<file path="src/rtl/fetch_pkg.sv">
// Shared definitions for the instruction fetch stage:
// state encoding, the NOP encoding and the default reset PC.
package fetch_pkg;

    typedef enum logic [1:0] {
        FETCH  = 2'd0,
        SQUASH = 2'd1,
        HOLD   = 2'd2
    } fetch_state_e;

    localparam logic [31:0] NOP_INSTR    = 32'h0000_0000;
    localparam logic [31:0] DEF_RESET_PC = 32'h0000_0000;

endpackage

</file>
<file path="src/rtl/instruction_fetch_if.sv">
// Instruction memory read port: request/address out,
// ack/data back in the cycle the read completes.
interface instruction_fetch_if #(
    parameter int ADDR_WIDTH = 32
);
    logic                  req;
    logic [ADDR_WIDTH-1:0] addr;
    logic                  ack;
    logic [31:0]           data;

    modport master (
        output req,
        output addr,
        input  ack,
        input  data
    );

    modport slave (
        input  req,
        input  addr,
        output ack,
        output data
    );
endinterface

</file>
<file path="src/rtl/if_id_reg.sv">
// IF/ID pipeline register: flush beats load, load beats hold,
// and with none of them asserted the slot becomes a bubble.
module if_id_reg
    import fetch_pkg::*;
#(
    parameter int ADDR_WIDTH = 32
) (
    input  logic                  i_clk,
    input  logic                  i_rst,
    input  logic                  i_flush,
    input  logic                  i_load,
    input  logic                  i_hold,
    input  logic [31:0]           i_instr,
    input  logic [ADDR_WIDTH-1:0] i_pc_plus4,
    output logic [31:0]           o_instr,
    output logic [ADDR_WIDTH-1:0] o_pc_plus4,
    output logic                  o_valid
);

    logic [31:0]           r_instr;
    logic [ADDR_WIDTH-1:0] r_pc_plus4;
    logic                  r_valid;

    always_ff @(posedge i_clk) begin
        if (i_rst) begin
            r_instr    <= NOP_INSTR;
            r_pc_plus4 <= '0;
            r_valid    <= 1'b0;
        end else if (i_flush) begin
            r_instr <= NOP_INSTR;
            r_valid <= 1'b0;
        end else if (i_load) begin
            r_instr    <= i_instr;
            r_pc_plus4 <= i_pc_plus4;
            r_valid    <= 1'b1;
        end else if (!i_hold) begin
            r_valid <= 1'b0;
        end
    end

    assign o_instr    = r_instr;
    assign o_pc_plus4 = r_pc_plus4;
    assign o_valid    = r_valid;

endmodule

</file>
<file path="src/rtl/instruction_fetch.sv">
// Fetch stage: PC, imem requests, skid buffer and redirect squash.
// FETCH_STATS_EN adds fetch/squash counter outputs.
module instruction_fetch
    import fetch_pkg::*;
#(
    parameter int                    ADDR_WIDTH = 32,
    parameter logic [ADDR_WIDTH-1:0] RESET_PC   = ADDR_WIDTH'(DEF_RESET_PC)
) (
    input  logic                  i_clk,
    input  logic                  i_rst,
    input  logic                  i_stall,
    input  logic                  i_redirect,
    input  logic [ADDR_WIDTH-1:0] i_redirect_pc,
    instruction_fetch_if.master   imem,
    output logic [31:0]           o_instruction,
    output logic [ADDR_WIDTH-1:0] o_pc_plus4,
    output logic                  o_instr_valid
`ifdef FETCH_STATS_EN
    ,
    output logic [31:0]           o_fetch_count,
    output logic [31:0]           o_squash_count
`endif
);

    fetch_state_e          r_state;
    fetch_state_e          w_state_nxt;
    logic [ADDR_WIDTH-1:0] r_pc;
    logic [ADDR_WIDTH-1:0] r_req_addr;
    logic [ADDR_WIDTH-1:0] w_pc_nxt;
    logic [ADDR_WIDTH-1:0] w_req_addr_nxt;
    logic [31:0]           r_skid;
    logic [31:0]           w_skid_nxt;
    logic [ADDR_WIDTH-1:0] w_rpc;
    logic [ADDR_WIDTH-1:0] w_addr_inc;
    logic                  w_ack;
    logic                  w_load;
    logic [31:0]           w_load_instr;
    logic [ADDR_WIDTH-1:0] w_load_pc4;
    logic                  w_unused;

    assign w_rpc      = {i_redirect_pc[ADDR_WIDTH-1:2], 2'b00};
    assign w_unused   = ^i_redirect_pc[1:0];
    assign w_addr_inc = r_req_addr + ADDR_WIDTH'(4);

    // Request is gated by reset so a late ack is never taken.
    assign imem.req  = !i_rst && (r_state != HOLD);
    assign imem.addr = r_req_addr;
    assign w_ack     = imem.req && imem.ack;

    always_ff @(posedge i_clk) begin
        if (i_rst) begin
            r_state <= FETCH;
        end else begin
            r_state <= w_state_nxt;
        end
    end

    always_ff @(posedge i_clk) begin
        if (i_rst) begin
            r_pc       <= RESET_PC;
            r_req_addr <= RESET_PC;
            r_skid     <= NOP_INSTR;
        end else begin
            r_pc       <= w_pc_nxt;
            r_req_addr <= w_req_addr_nxt;
            r_skid     <= w_skid_nxt;
        end
    end

    always_comb begin
        w_state_nxt    = r_state;
        w_pc_nxt       = r_pc;
        w_req_addr_nxt = r_req_addr;
        w_skid_nxt     = r_skid;
        w_load         = 1'b0;
        w_load_instr   = imem.data;
        w_load_pc4     = w_addr_inc;
        unique case (r_state)
            FETCH: begin
                if (i_redirect) begin
                    w_pc_nxt = w_rpc;
                    if (w_ack) begin
                        w_req_addr_nxt = w_rpc;
                    end else begin
                        w_state_nxt = SQUASH;
                    end
                end else if (w_ack) begin
                    w_pc_nxt       = w_addr_inc;
                    w_req_addr_nxt = w_addr_inc;
                    if (i_stall) begin
                        w_skid_nxt  = imem.data;
                        w_state_nxt = HOLD;
                    end else begin
                        w_load = 1'b1;
                    end
                end
            end
            SQUASH: begin
                if (i_redirect) begin
                    w_pc_nxt = w_rpc;
                end
                if (w_ack) begin
                    w_req_addr_nxt = w_pc_nxt;
                    w_state_nxt    = FETCH;
                end
            end
            HOLD: begin
                // Request address already advanced past the buffered word.
                w_load_instr = r_skid;
                w_load_pc4   = r_req_addr;
                if (i_redirect) begin
                    w_pc_nxt       = w_rpc;
                    w_req_addr_nxt = w_rpc;
                    w_state_nxt    = FETCH;
                end else if (!i_stall) begin
                    w_load      = 1'b1;
                    w_state_nxt = FETCH;
                end
            end
            default: begin
                w_state_nxt = FETCH;
            end
        endcase
    end

    if_id_reg #(
        .ADDR_WIDTH (ADDR_WIDTH)
    ) u_if_id (
        .i_clk      (i_clk),
        .i_rst      (i_rst),
        .i_flush    (i_redirect),
        .i_load     (w_load),
        .i_hold     (i_stall),
        .i_instr    (w_load_instr),
        .i_pc_plus4 (w_load_pc4),
        .o_instr    (o_instruction),
        .o_pc_plus4 (o_pc_plus4),
        .o_valid    (o_instr_valid)
    );

`ifdef FETCH_STATS_EN
    logic [31:0] r_fetch_count;
    logic [31:0] r_squash_count;
    logic        w_discard;

    assign w_discard = w_ack &&
                       ((r_state == SQUASH) ||
                        (r_state == FETCH && i_redirect));

    always_ff @(posedge i_clk) begin
        if (i_rst) begin
            r_fetch_count  <= '0;
            r_squash_count <= '0;
        end else begin
            if (w_load) begin
                r_fetch_count <= r_fetch_count + 32'd1;
            end
            if (w_discard) begin
                r_squash_count <= r_squash_count + 32'd1;
            end
        end
    end

    assign o_fetch_count  = r_fetch_count;
    assign o_squash_count = r_squash_count;
`endif

endmodule

</file>
<file path="src/flat_wrapper.sv">
// flat-port wrapper written by rule: the top's interface ports become plain ports
module instruction_fetch_flat import fetch_pkg::*;
#(
    parameter int                    ADDR_WIDTH = 32,
    parameter logic [ADDR_WIDTH-1:0] RESET_PC   = ADDR_WIDTH'(DEF_RESET_PC)
)
  (i_clk, i_rst, i_stall, i_redirect, i_redirect_pc, o_instruction, o_pc_plus4, o_instr_valid, imem_req, imem_addr, imem_ack, imem_data);
  instruction_fetch_if #(.ADDR_WIDTH(ADDR_WIDTH)) imem_i ();
  input  logic i_clk;
  input  logic i_rst;
  input  logic i_stall;
  input  logic i_redirect;
  input  logic [ADDR_WIDTH-1:0] i_redirect_pc;
  output logic [31:0] o_instruction;
  output logic [ADDR_WIDTH-1:0] o_pc_plus4;
  output logic o_instr_valid;
  output wire logic [$bits(imem_i.req)-1:0] imem_req;
  output wire logic [$bits(imem_i.addr)-1:0] imem_addr;
  input wire logic [$bits(imem_i.ack)-1:0] imem_ack;
  input wire logic [$bits(imem_i.data)-1:0] imem_data;
  assign imem_req = imem_i.req;
  assign imem_addr = imem_i.addr;
  assign imem_i.ack = imem_ack;
  assign imem_i.data = imem_data;
  instruction_fetch #(.ADDR_WIDTH(ADDR_WIDTH), .RESET_PC(RESET_PC)) u_core (.i_clk(i_clk), .i_rst(i_rst), .i_stall(i_stall), .i_redirect(i_redirect), .i_redirect_pc(i_redirect_pc), .imem(imem_i), .o_instruction(o_instruction), .o_pc_plus4(o_pc_plus4), .o_instr_valid(o_instr_valid));
endmodule
</file>
<file path="config.mk">
export PLATFORM = ihp-sg13g2
export DESIGN_NAME = instruction_fetch_flat
export DESIGN_NICKNAME = d
export VERILOG_FILES = /design/src/rtl/fetch_pkg.sv /design/src/rtl/instruction_fetch_if.sv /design/src/rtl/if_id_reg.sv /design/src/rtl/instruction_fetch.sv /design/src/flat_wrapper.sv
export SDC_FILE = /design/constraint.sdc
export NUM_CORES = 1
export LEC_CHECK = 0
export ABC_AREA = 1
export BUFFER_PORTS_ARGS = -buffer_cell sg13g2_buf_2
export CORE_ASPECT_RATIO = 0.8
export CORE_MARGIN = 20
export CORE_UTILIZATION = 35
export CTS_CLUSTER_DIAMETER = 60
export DETAILED_ROUTE_END_ITERATION = 10
export GPL_TIMING_DRIVEN = 1
export PLACE_DENSITY = 0.51
export SKIP_LAST_GASP = 1
export SYNTH_ARGS = -nofsm -noshare
export SYNTH_HDL_FRONTEND = slang
export SYNTH_HIERARCHICAL = 1
export SYNTH_SLANG_ARGS = --single-unit
</file>
<file path="constraint.sdc">
create_clock -name i_clk -period 6.06 [get_ports i_clk]
set_clock_uncertainty 0.2 [all_clocks]
set_input_delay 1.212 -clock i_clk [delete_from_list [all_inputs] [get_ports i_clk]]
set_output_delay 1.212 -clock i_clk [all_outputs]
set_load 0.01 [all_outputs]
</file>
[Yosys cells after proc, flatten, opt, wreduce, memory -nomap -nowiden]
Cells that the tools add are included.
Storage, ports and cells
  register bits: 163
  bits of input ports: 69
  output and inout bits: 98
Cells by class
  $add $sub $neg: 1
  equality and inequality tests: 11
  multiplexer cells: 26
  bitwise operators: 1
  reductions and logical operators: 13
Operators with widths (number)
  two-way mux 32 bit: 9
  case mux 32 bit (3 select lines): 1
  case mux 32 bit (2 select lines): 1
  adder 32 x 3 -> 32 bit (second input constant): 1
  two-way mux 2 bit: 7
  != test 3 bit (second input constant): 3
  AND reduction 4 bit: 2
  two-way mux 1 bit: 6
  != test 2 x 1 -> 1 bit (second input constant): 3
  case mux 2 bit (3 select lines): 1
  AND reduction 5 bit: 1
  != test 2 bit (second input constant): 2
  AND reduction 2 bit: 2
  OR reduction 2 bit: 2
  != test 3 x 2 -> 1 bit (second input constant): 1
  nonzero test 3 bit: 1
  equality test 2 x 1 -> 1 bit (second input constant): 1
  equality test 2 bit (second input constant): 1
  logical AND 1 bit: 2
  zero test 2 bit: 1
  case mux 1 bit (2 select lines): 1
  nonzero test 2 bit: 1
  zero test 1 bit: 1
  NOT 1 bit: 1

[Depth between registers and ports, before layout]
Gate-level depths: netlist of run 1.
  depth after elaboration: 7
  gate-level depth with buffers: 18
  gate-level depth less buffers: 17

[Cells and area by module]
Netlist of run 1, hierarchy kept.
Modules (own cells, without submodules)
  instruction_fetch: instances 1, cells an instance 926, area an instance 11828.0 um^2, sequential area each 4800.9 um^2
  if_id_reg: instances 1, cells an instance 349, area an instance 5613.8 um^2, sequential area each 3184.3 um^2

[Worst setup path before layout of run 1]
Ideal clock, no wire load.
  path kind: input to output
  from: input i_rst
  to: output imem_req
  arrival: 1.450 ns
  slack: 3.198 ns
  stages: 2
  buffers on the path: 1
  cells stage by stage: buf_1 > nor2_1
On the way
  cells in the longest elaborated chain, start to end: 2
Ends and longest elaborated chain
  start: declaration: line flat_wrapper.sv:10  | input logic i_rst;
  zero test 1 bit: line instruction_fetch.sv:46  | assign imem.req = !i_rst && (r_state != HOLD);
  logical AND 1 bit: line instruction_fetch.sv:46
  end: declaration: line flat_wrapper.sv:17  | output wire logic [$bits(imem_i.req)-1:0] imem_req;
No other way between the ends.

[Final worst setup path of run 1]
  from: register u_core.r_req_addr[2], in the netlist u_core/imem.addr[2]
  to: register u_core.u_if_id.r_pc_plus4[31], in the netlist u_core/u_if_id/o_pc_plus4[31]
On the way
  cells in the longest elaborated chain, start to end: 2
Ends and longest elaborated chain
  start: declaration: line instruction_fetch.sv:28  | logic [ADDR_WIDTH-1:0] r_req_addr;
  start signal: assignment: line instruction_fetch.sv:65  | r_req_addr <= w_req_addr_nxt;
  adder 32 x 3 -> 32 bit: line instruction_fetch.sv:43  | assign w_addr_inc = r_req_addr + ADDR_WIDTH'(4);
  two-way mux 32 bit: line instruction_fetch.sv:78  | unique case (r_state)
  via u_core.w_load_pc4[31]: line instruction_fetch.sv:38  | logic [ADDR_WIDTH-1:0] w_load_pc4;
  end signal: assignment: line if_id_reg.sv:34  | r_pc_plus4 <= i_pc_plus4;
  end: declaration: line if_id_reg.sv:21  | logic [ADDR_WIDTH-1:0] r_pc_plus4;
The timed path passes the listed nets, and every way through them passes these cells.
A chain may end at the register's enable or synchronous reset.

==> impl_metrics.ini, run 1 <==
[grt]
grt.overflow.total = 0
grt_pass1_wl_mm = 63.1
antenna_found_initial = 0
grt_util_all_layers_pct = 7.80
grt_pass1_vias = 9392
grt_max_degree = 17

[placed_design]
placed_area_um2 = 20200
dpl.hpwl_mm = 33.2
dp_cells = 1633
dpl_worst_slack_ns = 2.32
gp_congestion = 0.509
port_buffers = 164

[sta]
worst_pin_slew_ns = 0.685
grt_setup_unrepaired = false
finalHoldViolCount = 0
drv_fanout = 1
finalSetupViolations = 0
slew-limit-headroom_pct = 72.7
setup_slack_ns = 2.26
slew_violations = 0
post-route-min-period_ns = 3.80
fin_crit_sh_pct = 62.7
tns_ns = 0
clock.fmax_mhz = 263

[synthesis]
netlist_top_cells_count = 242 x nand2_1, 215 x a21oi_1, 176 x inv_1
yosys_warnings = 5
synth_seq_area_share_pct = 45.8
synth_cells = 1275
avgSynthCellArea_um2 = 13.7
synth_top_area_cell = dfrbpq_1
syn_area_um2 = 17400
yosysTopAreaCellShare_pct = 45.8
synth_most_common_cell = nand2_1
synthTopCellsByArea = dfrbpq_1 46%, a21oi_1 11%, nand2_1 10%, inv_1 5.5%, o21ai_1 5.5%
synth_seq_cells = 163
synth_cell_types = 30
synth_flop_cell = dfrbpq_1

[floorplan]
die_h_um = 240
rows = 52
taps = 0
die_w_um = 290
core_area_um2 = 49000
start_util_pct = 35.6
dieArea_um2 = 69400
boundaryPins = 167

[power]
switching_share_pct = 19.6
p_per_area_nw_per_um2 = 139
ir_drop_mv = 2.30
intPower_mw = 2.43
pwr-share-seq_pct = 51.6
p_leak_nw = 1780
clkPwrFrac_pct = 38.1
comb_power_share_pct = 10.3
power_switching_uw = 592

[route]
vias_per_cell = 5.36
wl_mm = 41.1
initialDrtViolationCount = 345
drt-metal2-wl_mm = 20.6
dr_wl_metal4_um = 531
routedWlPerCell_um = 24.4
dr_wl_metal3_mm = 20.0
drc = 0
vias = 9028
dr.pass1.iters = 6
ant_nets = 0

[critical_path]
arrival_ns = 3.86
worst-endpoint-required_ns = 6.12
rrSetupSlack_ns = 2.26
end_kind = register
crit_slowest_cell = nand4_1
cpMostUsedCell = nor3_2
crit_chain = nand2_2 -> nor3_2 -> nand4_1 -> nor3_2 -> nand4_1 -> nor3_2 -> nand4_1 -> nor3_2 -> nand3_1 -> nor2_2 -> nand3_1 -> nand2_2 -> nand2_2 -> nand2_1 -> o21ai_1 -> nand2b_1 -> nor2b_1
max_stage_delay_ns = 0.36
worstReg2RegStart = u_core/imem.addr[2]
reg2reg_depth = 17
critPathMaxFanout = 6
critPathKind = register to register
setup.worst_path.start_class = register
r2r-end = u_core/u_if_id/o_pc_plus4[31]
startpoint = u_core/imem.addr[2]

[cells_and_area]
n_antenna_cell = 0
drive_gt1_share_pct = 15.6
syn_to_final_growth_pct = 24.7
nets = 1753
fin_area_um2 = 21700
fillCellCount = 3148
stdcell_count = 1685

[clock_network]
cts_made_buffers = 49
hold_buffers = 0
clock_path_buffers = 3
clock_sinks = 163
clkTransAtPathRegs_ns = 0.03
cts_tree = done
clock_latency_ns = 0.38
root_buffer = buf_8
cts_resized = 0
postCtsSetupRepairBufs = 0
ctsHtreeMaxLevel = 5

[min_path]
min_path_cells = 2
hold_end = u_core/r_skid[15]
hp-start = u_core/r_skid[15]
min_path_type = register to register

[status]
violations = fanout limit
status = complete, but fails checks

[flow_run]
maxCapViolations = 0
## metal layers
layer	global-route usage [%]	share of wire (%)	vias up
Metal5	0	0	-
Metal4	0.0495	1.3	0
Metal3	13.9	49	97
Metal2	17.6	50	3986
Metal1	-	-	4945
## power by group through the flow
| stage | clock network, mW | logic (mW) | registers, mW |
|---|---|---|---|
| floorplan | 0 | 0.202 | 1.57 |
| global placement | 0 | 0.309 | 1.57 |
| detailed placement | 0 | 0.311 | 1.57 |
| CTS | 1.17 | 0.312 | 1.56 |
| global route | 1.22 | 0.355 | 1.56 |
| finish | 1.15 | 0.311 | 1.56 |
## cell type report
type	instances	area, um2	area share [%]
clock inverter	3	16.3	0.0751
multi-input combinational	839	7670	35.3
tie	163	1180	5.44
clock buffer	49	1500	6.92
inverter	179	991	4.56
sequential	163	7990	36.7
timing repair buffer	289	2400	11.0
## flip-flops by register name, summed over array words and instances, names as in the netlist
signal	count
u_core/u_if_id/o_valid	1
u_core/r_pc	32
u_core/imem.addr	32
u_core/u_if_id/o_pc_plus4	32
u_core/r_skid	32
u_core/r_state	2
u_core/u_if_id/o_instr	32
## critical path, delay by kind of cell, from the launching register on
kind	cells	cell delay (ns)
AO/OA/AOI/OAI	1	0.11
AND/OR/NAND/NOR	16	3.10
flip-flops	1	0.28
## layout by cell type (no fill, tap or decap), types with 2 or more instances in the layout
cell type / synthesis / routed
nand2_2: 8 / 8
nand2b_2: 31 / 31
nand2_1: 242 / 242
buf_1: 79 / 125
nor3_2: 4 / 4
a21oi_1: 215 / 215
a221oi_1: 57 / 57
and2_1: 2 / 2
o21ai_1: 105 / 105
nor2_1: 84 / 84
inv_1: 176 / 179
nor2b_1: 41 / 41
nor2_2: 3 / 3
xnor2_1: 17 / 17
a22oi_1: 3 / 3
nand3_1: 11 / 11
nor3_1: 3 / 3
buf_16: 0 / 16
nand2b_1: 5 / 5
buf_2: 6 / 164
tiehi: 2 / 163
dfrbpq_1: 163 / 163
buf_8: 6 / 33
inv_2: 2 / 2
nand4_1: 4 / 4
## worst max path at each step
stage                               endpoint  cells after the start  slack (ns)
2_1_floorplan                       imem_req                      2        3.20
3_3_place_gp   u_core/u_if_id/o_pc_plus4[31]                     17        2.39
3_5_place_dp   u_core/u_if_id/o_pc_plus4[31]                     17        2.32
4_1_cts        u_core/u_if_id/o_pc_plus4[31]                     17        2.33
5_1_grt        u_core/u_if_id/o_pc_plus4[31]                     17        1.92
6_report       u_core/u_if_id/o_pc_plus4[31]                     17        2.26
## kinds of logic (layout without fill, tap and decap cells)
family,Yosys count,in the layout,share of synthesized area [%]
DFF,163,163,45.8
xor gates and xnor gates,17,17,1.41
and+or+nand+nor,440,440,20.8
AOI/OAI and AO/OA,382,382,21.7
buffers and inverters,271,520,10.2
other,2,163,0.0832
## metrics by stage
stage,hold WS [ns],total power [mW],util [%]
global route,0.104,3.14,44.4
floorplan,0.0691,1.77,-
detailed placement,0.0833,1.88,41.3
CTS,0.0912,3.05,44.4
global placement,0.0804,1.88,41.3
finish,0.0879,3.03,44.4
Power figures use the tool's default switching activity.
==> inputs of run 2 (changes only) <==
Settings changed: ABC_AREA 1 to 0, PLACE_DENSITY 0.51 to 0.53.
Clock period 6.06 ns to 3.1 ns, I/O delays scaled along.
==> run 2 against run 1 <==
  * The flow still finishes with violations (fanout limit)
  * Die area increased by 3.1%
  * Global-route usage increased by 0.35 points
  * Power increased by 88%
  * Non-clock buffer count increased by 3
  * Critical path depth decreased by 11
  * First-iteration DRC count decreased by 1.4%
  * Flip-flop and latch count unchanged
  * Setup slack got worse by 1.5 ns
  * Clock power increased by 97%
  * Largest cell class is now multi-input gates
==> impl_metrics.ini, run 2 <==
[cells_and_area]
nets = 1606
fin_area_um2 = 21900
n_antenna_cell = 0
drive_gt1_share_pct = 14.8
final_common_cell = buf_2
fin_util_pct = 43.0
fillCellCount = 3229
stdcell_count = 1538
syn_to_final_growth_pct = 20.9
final_cell_mix = 170 x buf_2, 163 x dfrbpq_1, 163 x tiehi

[floorplan]
die_w_um = 294
core_area_um2 = 50800
boundaryPins = 167
die_h_um = 243
start_util_pct = 35.6
dieArea_um2 = 71500
taps = 0
rows = 53

[critical_path]
arrival_ns = 1.52
max_stage_delay_ns = 0.26
critPathKind = register to output port
cpMostUsedCell = buf_1
crit_buf_inv = 4
crit_slowest_cell = buf_1
critPathMaxFanout = 8
reg2reg_depth = 8
worstReg2RegStart = u_core/imem.addr[3]
crit_chain = buf_1 -> buf_1 -> nor2b_1 -> buf_1 -> nor2_1 -> buf_2
r2r-end = u_core/u_if_id/o_pc_plus4[19]
critPathTopFamily = buffers and inverters
setup.worst_path.start_class = register
rrSetupSlack_ns = 0.84
worst-endpoint-required_ns = 2.28
end_kind = output port

[synthesis]
synth_top_area_cell = dfrbpq_1
yosysTopAreaCellShare_pct = 44.2
yosys_warnings = 5
netlist_top_cells_count = 163 x dfrbpq_1, 138 x nand2_1, 136 x a21oi_1
synth_cell_types = 36
synth_seq_area_share_pct = 44.2
synth_flop_cell = dfrbpq_1
synth_seq_cells = 163
avgSynthCellArea_um2 = 15.7
synth_most_common_cell = dfrbpq_1
synth_cells = 1153
synthTopCellsByArea = dfrbpq_1 44%, mux2_1 7.2%, a21oi_1 6.8%, nand2_1 5.5%, o21ai_1 4.0%
syn_area_um2 = 18100

[power]
clkPwrFrac_pct = 39.6
p_leak_nw = 1890
comb_power_share_pct = 7.7
switching_share_pct = 18.3
intPower_mw = 4.65
p_per_area_nw_per_um2 = 260
ir_drop_mv = 3.72
pwr-share-seq_pct = 52.6
power_switching_mw = 1.04
total_power_mw = 5.69

[route]
vias_per_cell = 5.76
routedWlPerCell_um = 29.0
vias = 8855
ant_nets = 0
dr.pass1.iters = 4
drc = 0
wl_mm = 44.6
initialDrtViolationCount = 340

[sta]
finalSetupViolations = 0
fin_crit_sh_pct = 75.6
worst_pin_slew_ns = 0.511
grt_setup_unrepaired = false
post-route-min-period_ns = 2.34
whs_ns = 0.0901
finalHoldViolCount = 0
drv_fanout = 1
slew-limit-headroom_pct = 79.6
clock.fmax_mhz = 427
slew_violations = 0
tns_ns = 0
setup_slack_ns = 0.757

[clock_network]
cts_tree = done
clock_sinks = 163
clock_path_buffers = 3
ctsHtreeMaxLevel = 5
hold_buffers = 0
clock_latency_ns = 0.37
root_buffer = buf_8
cts_made_buffers = 49
clkTransAtPathRegs_ns = 0.03
cts_resized = 0
postCtsSetupRepairBufs = 0

[min_path]
min_path_type = register to register
hold_end = u_core/r_pc[2]
min_path_cells = 2
hp-start = u_core/r_pc[2]

[grt]
antenna_found_initial = 0
grt_util_all_layers_pct = 8.15
grt_pass1_vias = 9327
grt_pass1_wl_mm = 66.2
grt_max_degree = 17
grt.overflow.total = 0

[status]
status = complete, but fails checks
violations = fanout limit

[placed_design]
gp_congestion = 0.485
dpl_worst_slack_ns = 0.670
port_buffers = 164
dpl.hpwl_mm = 35.6
placed_area_um2 = 20300
dp_cells = 1486

[flow_run]
maxCapViolations = 0
-- run 2: changes by cell type after synthesis, sizes merged, moves of 22 or more --
cell    previous run  this run
a21oi            216       136
a221oi            57        20
a22oi              3        25
buf               92       120
inv              179        49
mux2               0        72
nand2            250       139
nor2              87        40
nor2b             41        75
o21ai            105        80
xnor2             17        47
-- run 2: worst register-to-register path: cells and delay by family, from the launching register on --
kind | cells | stage delay (ns)
AND/OR/NAND/NOR | 5 | 1.14
flip-flops | 1 | 0.31
buffers and inverters | 1 | 0.20
XOR/XNOR | 1 | 0.19
multiplexers | 1 | 0.10
-- run 2: layout make-up --
type,instances,area [um2],share of cell area (%)
Timing Repair Buffer,292,2430,11.1
Clock inverter,3,16.3,0.0747
Clock buffer,49,1500,6.88
Sequential cell,163,7990,36.5
Tie cell,163,1180,5.41
Multi-Input combinational cell,819,8470,38.8
Inverter,49,267,1.22
-- run 2: power groups by stage --
stage | logic [mW] | registers (mW) | clock network, mW
floorplan | 0.302 | 3.00 | 0
global route | 0.488 | 3.00 | 2.40
detailed placement | 0.435 | 3.02 | 0
finish | 0.439 | 3.00 | 2.26
global placement | 0.434 | 3.02 | 0
CTS | 0.437 | 2.99 | 2.30
-- run 2: how the worst max path moves through the flow --
stage | from | end | slack [ns] | depth (start not counted)
after floorplan | i_rst | imem_req | 1.04 | 5
after global placement | i_redirect | u_core/imem.addr[11] | 0.67 | 9
after detailed placement | i_rst | u_core/imem.addr[22] | 0.67 | 8
after CTS | u_core/r_state[0] | imem_req | 0.77 | 6
after global routing | u_core/r_state[0] | imem_req | 0.66 | 6
final | u_core/r_state[0] | imem_req | 0.76 | 6
-- run 2: logic make-up (layout without fill, tap and decap cells) --
logic type | after synthesis | count (layout) | share of synthesized area [%]
simple gates | 419 | 419 | 20.4
compound gates | 274 | 274 | 14.9
buf+inv | 169 | 393 | 8.89
flops | 163 | 163 | 44.2
mux | 72 | 72 | 7.23
xor+xnor | 54 | 54 | 4.34
other cells | 2 | 163 | 0.0803
-- run 2: routing by layer --
layer	GRT usage (%)	up-vias	routed length (um)
Metal2	17.3	4073	21100
Metal3	15.4	123	22900
Metal1	-	4657	-
Metal4	0.00606	2	642
Metal5	0	-	12
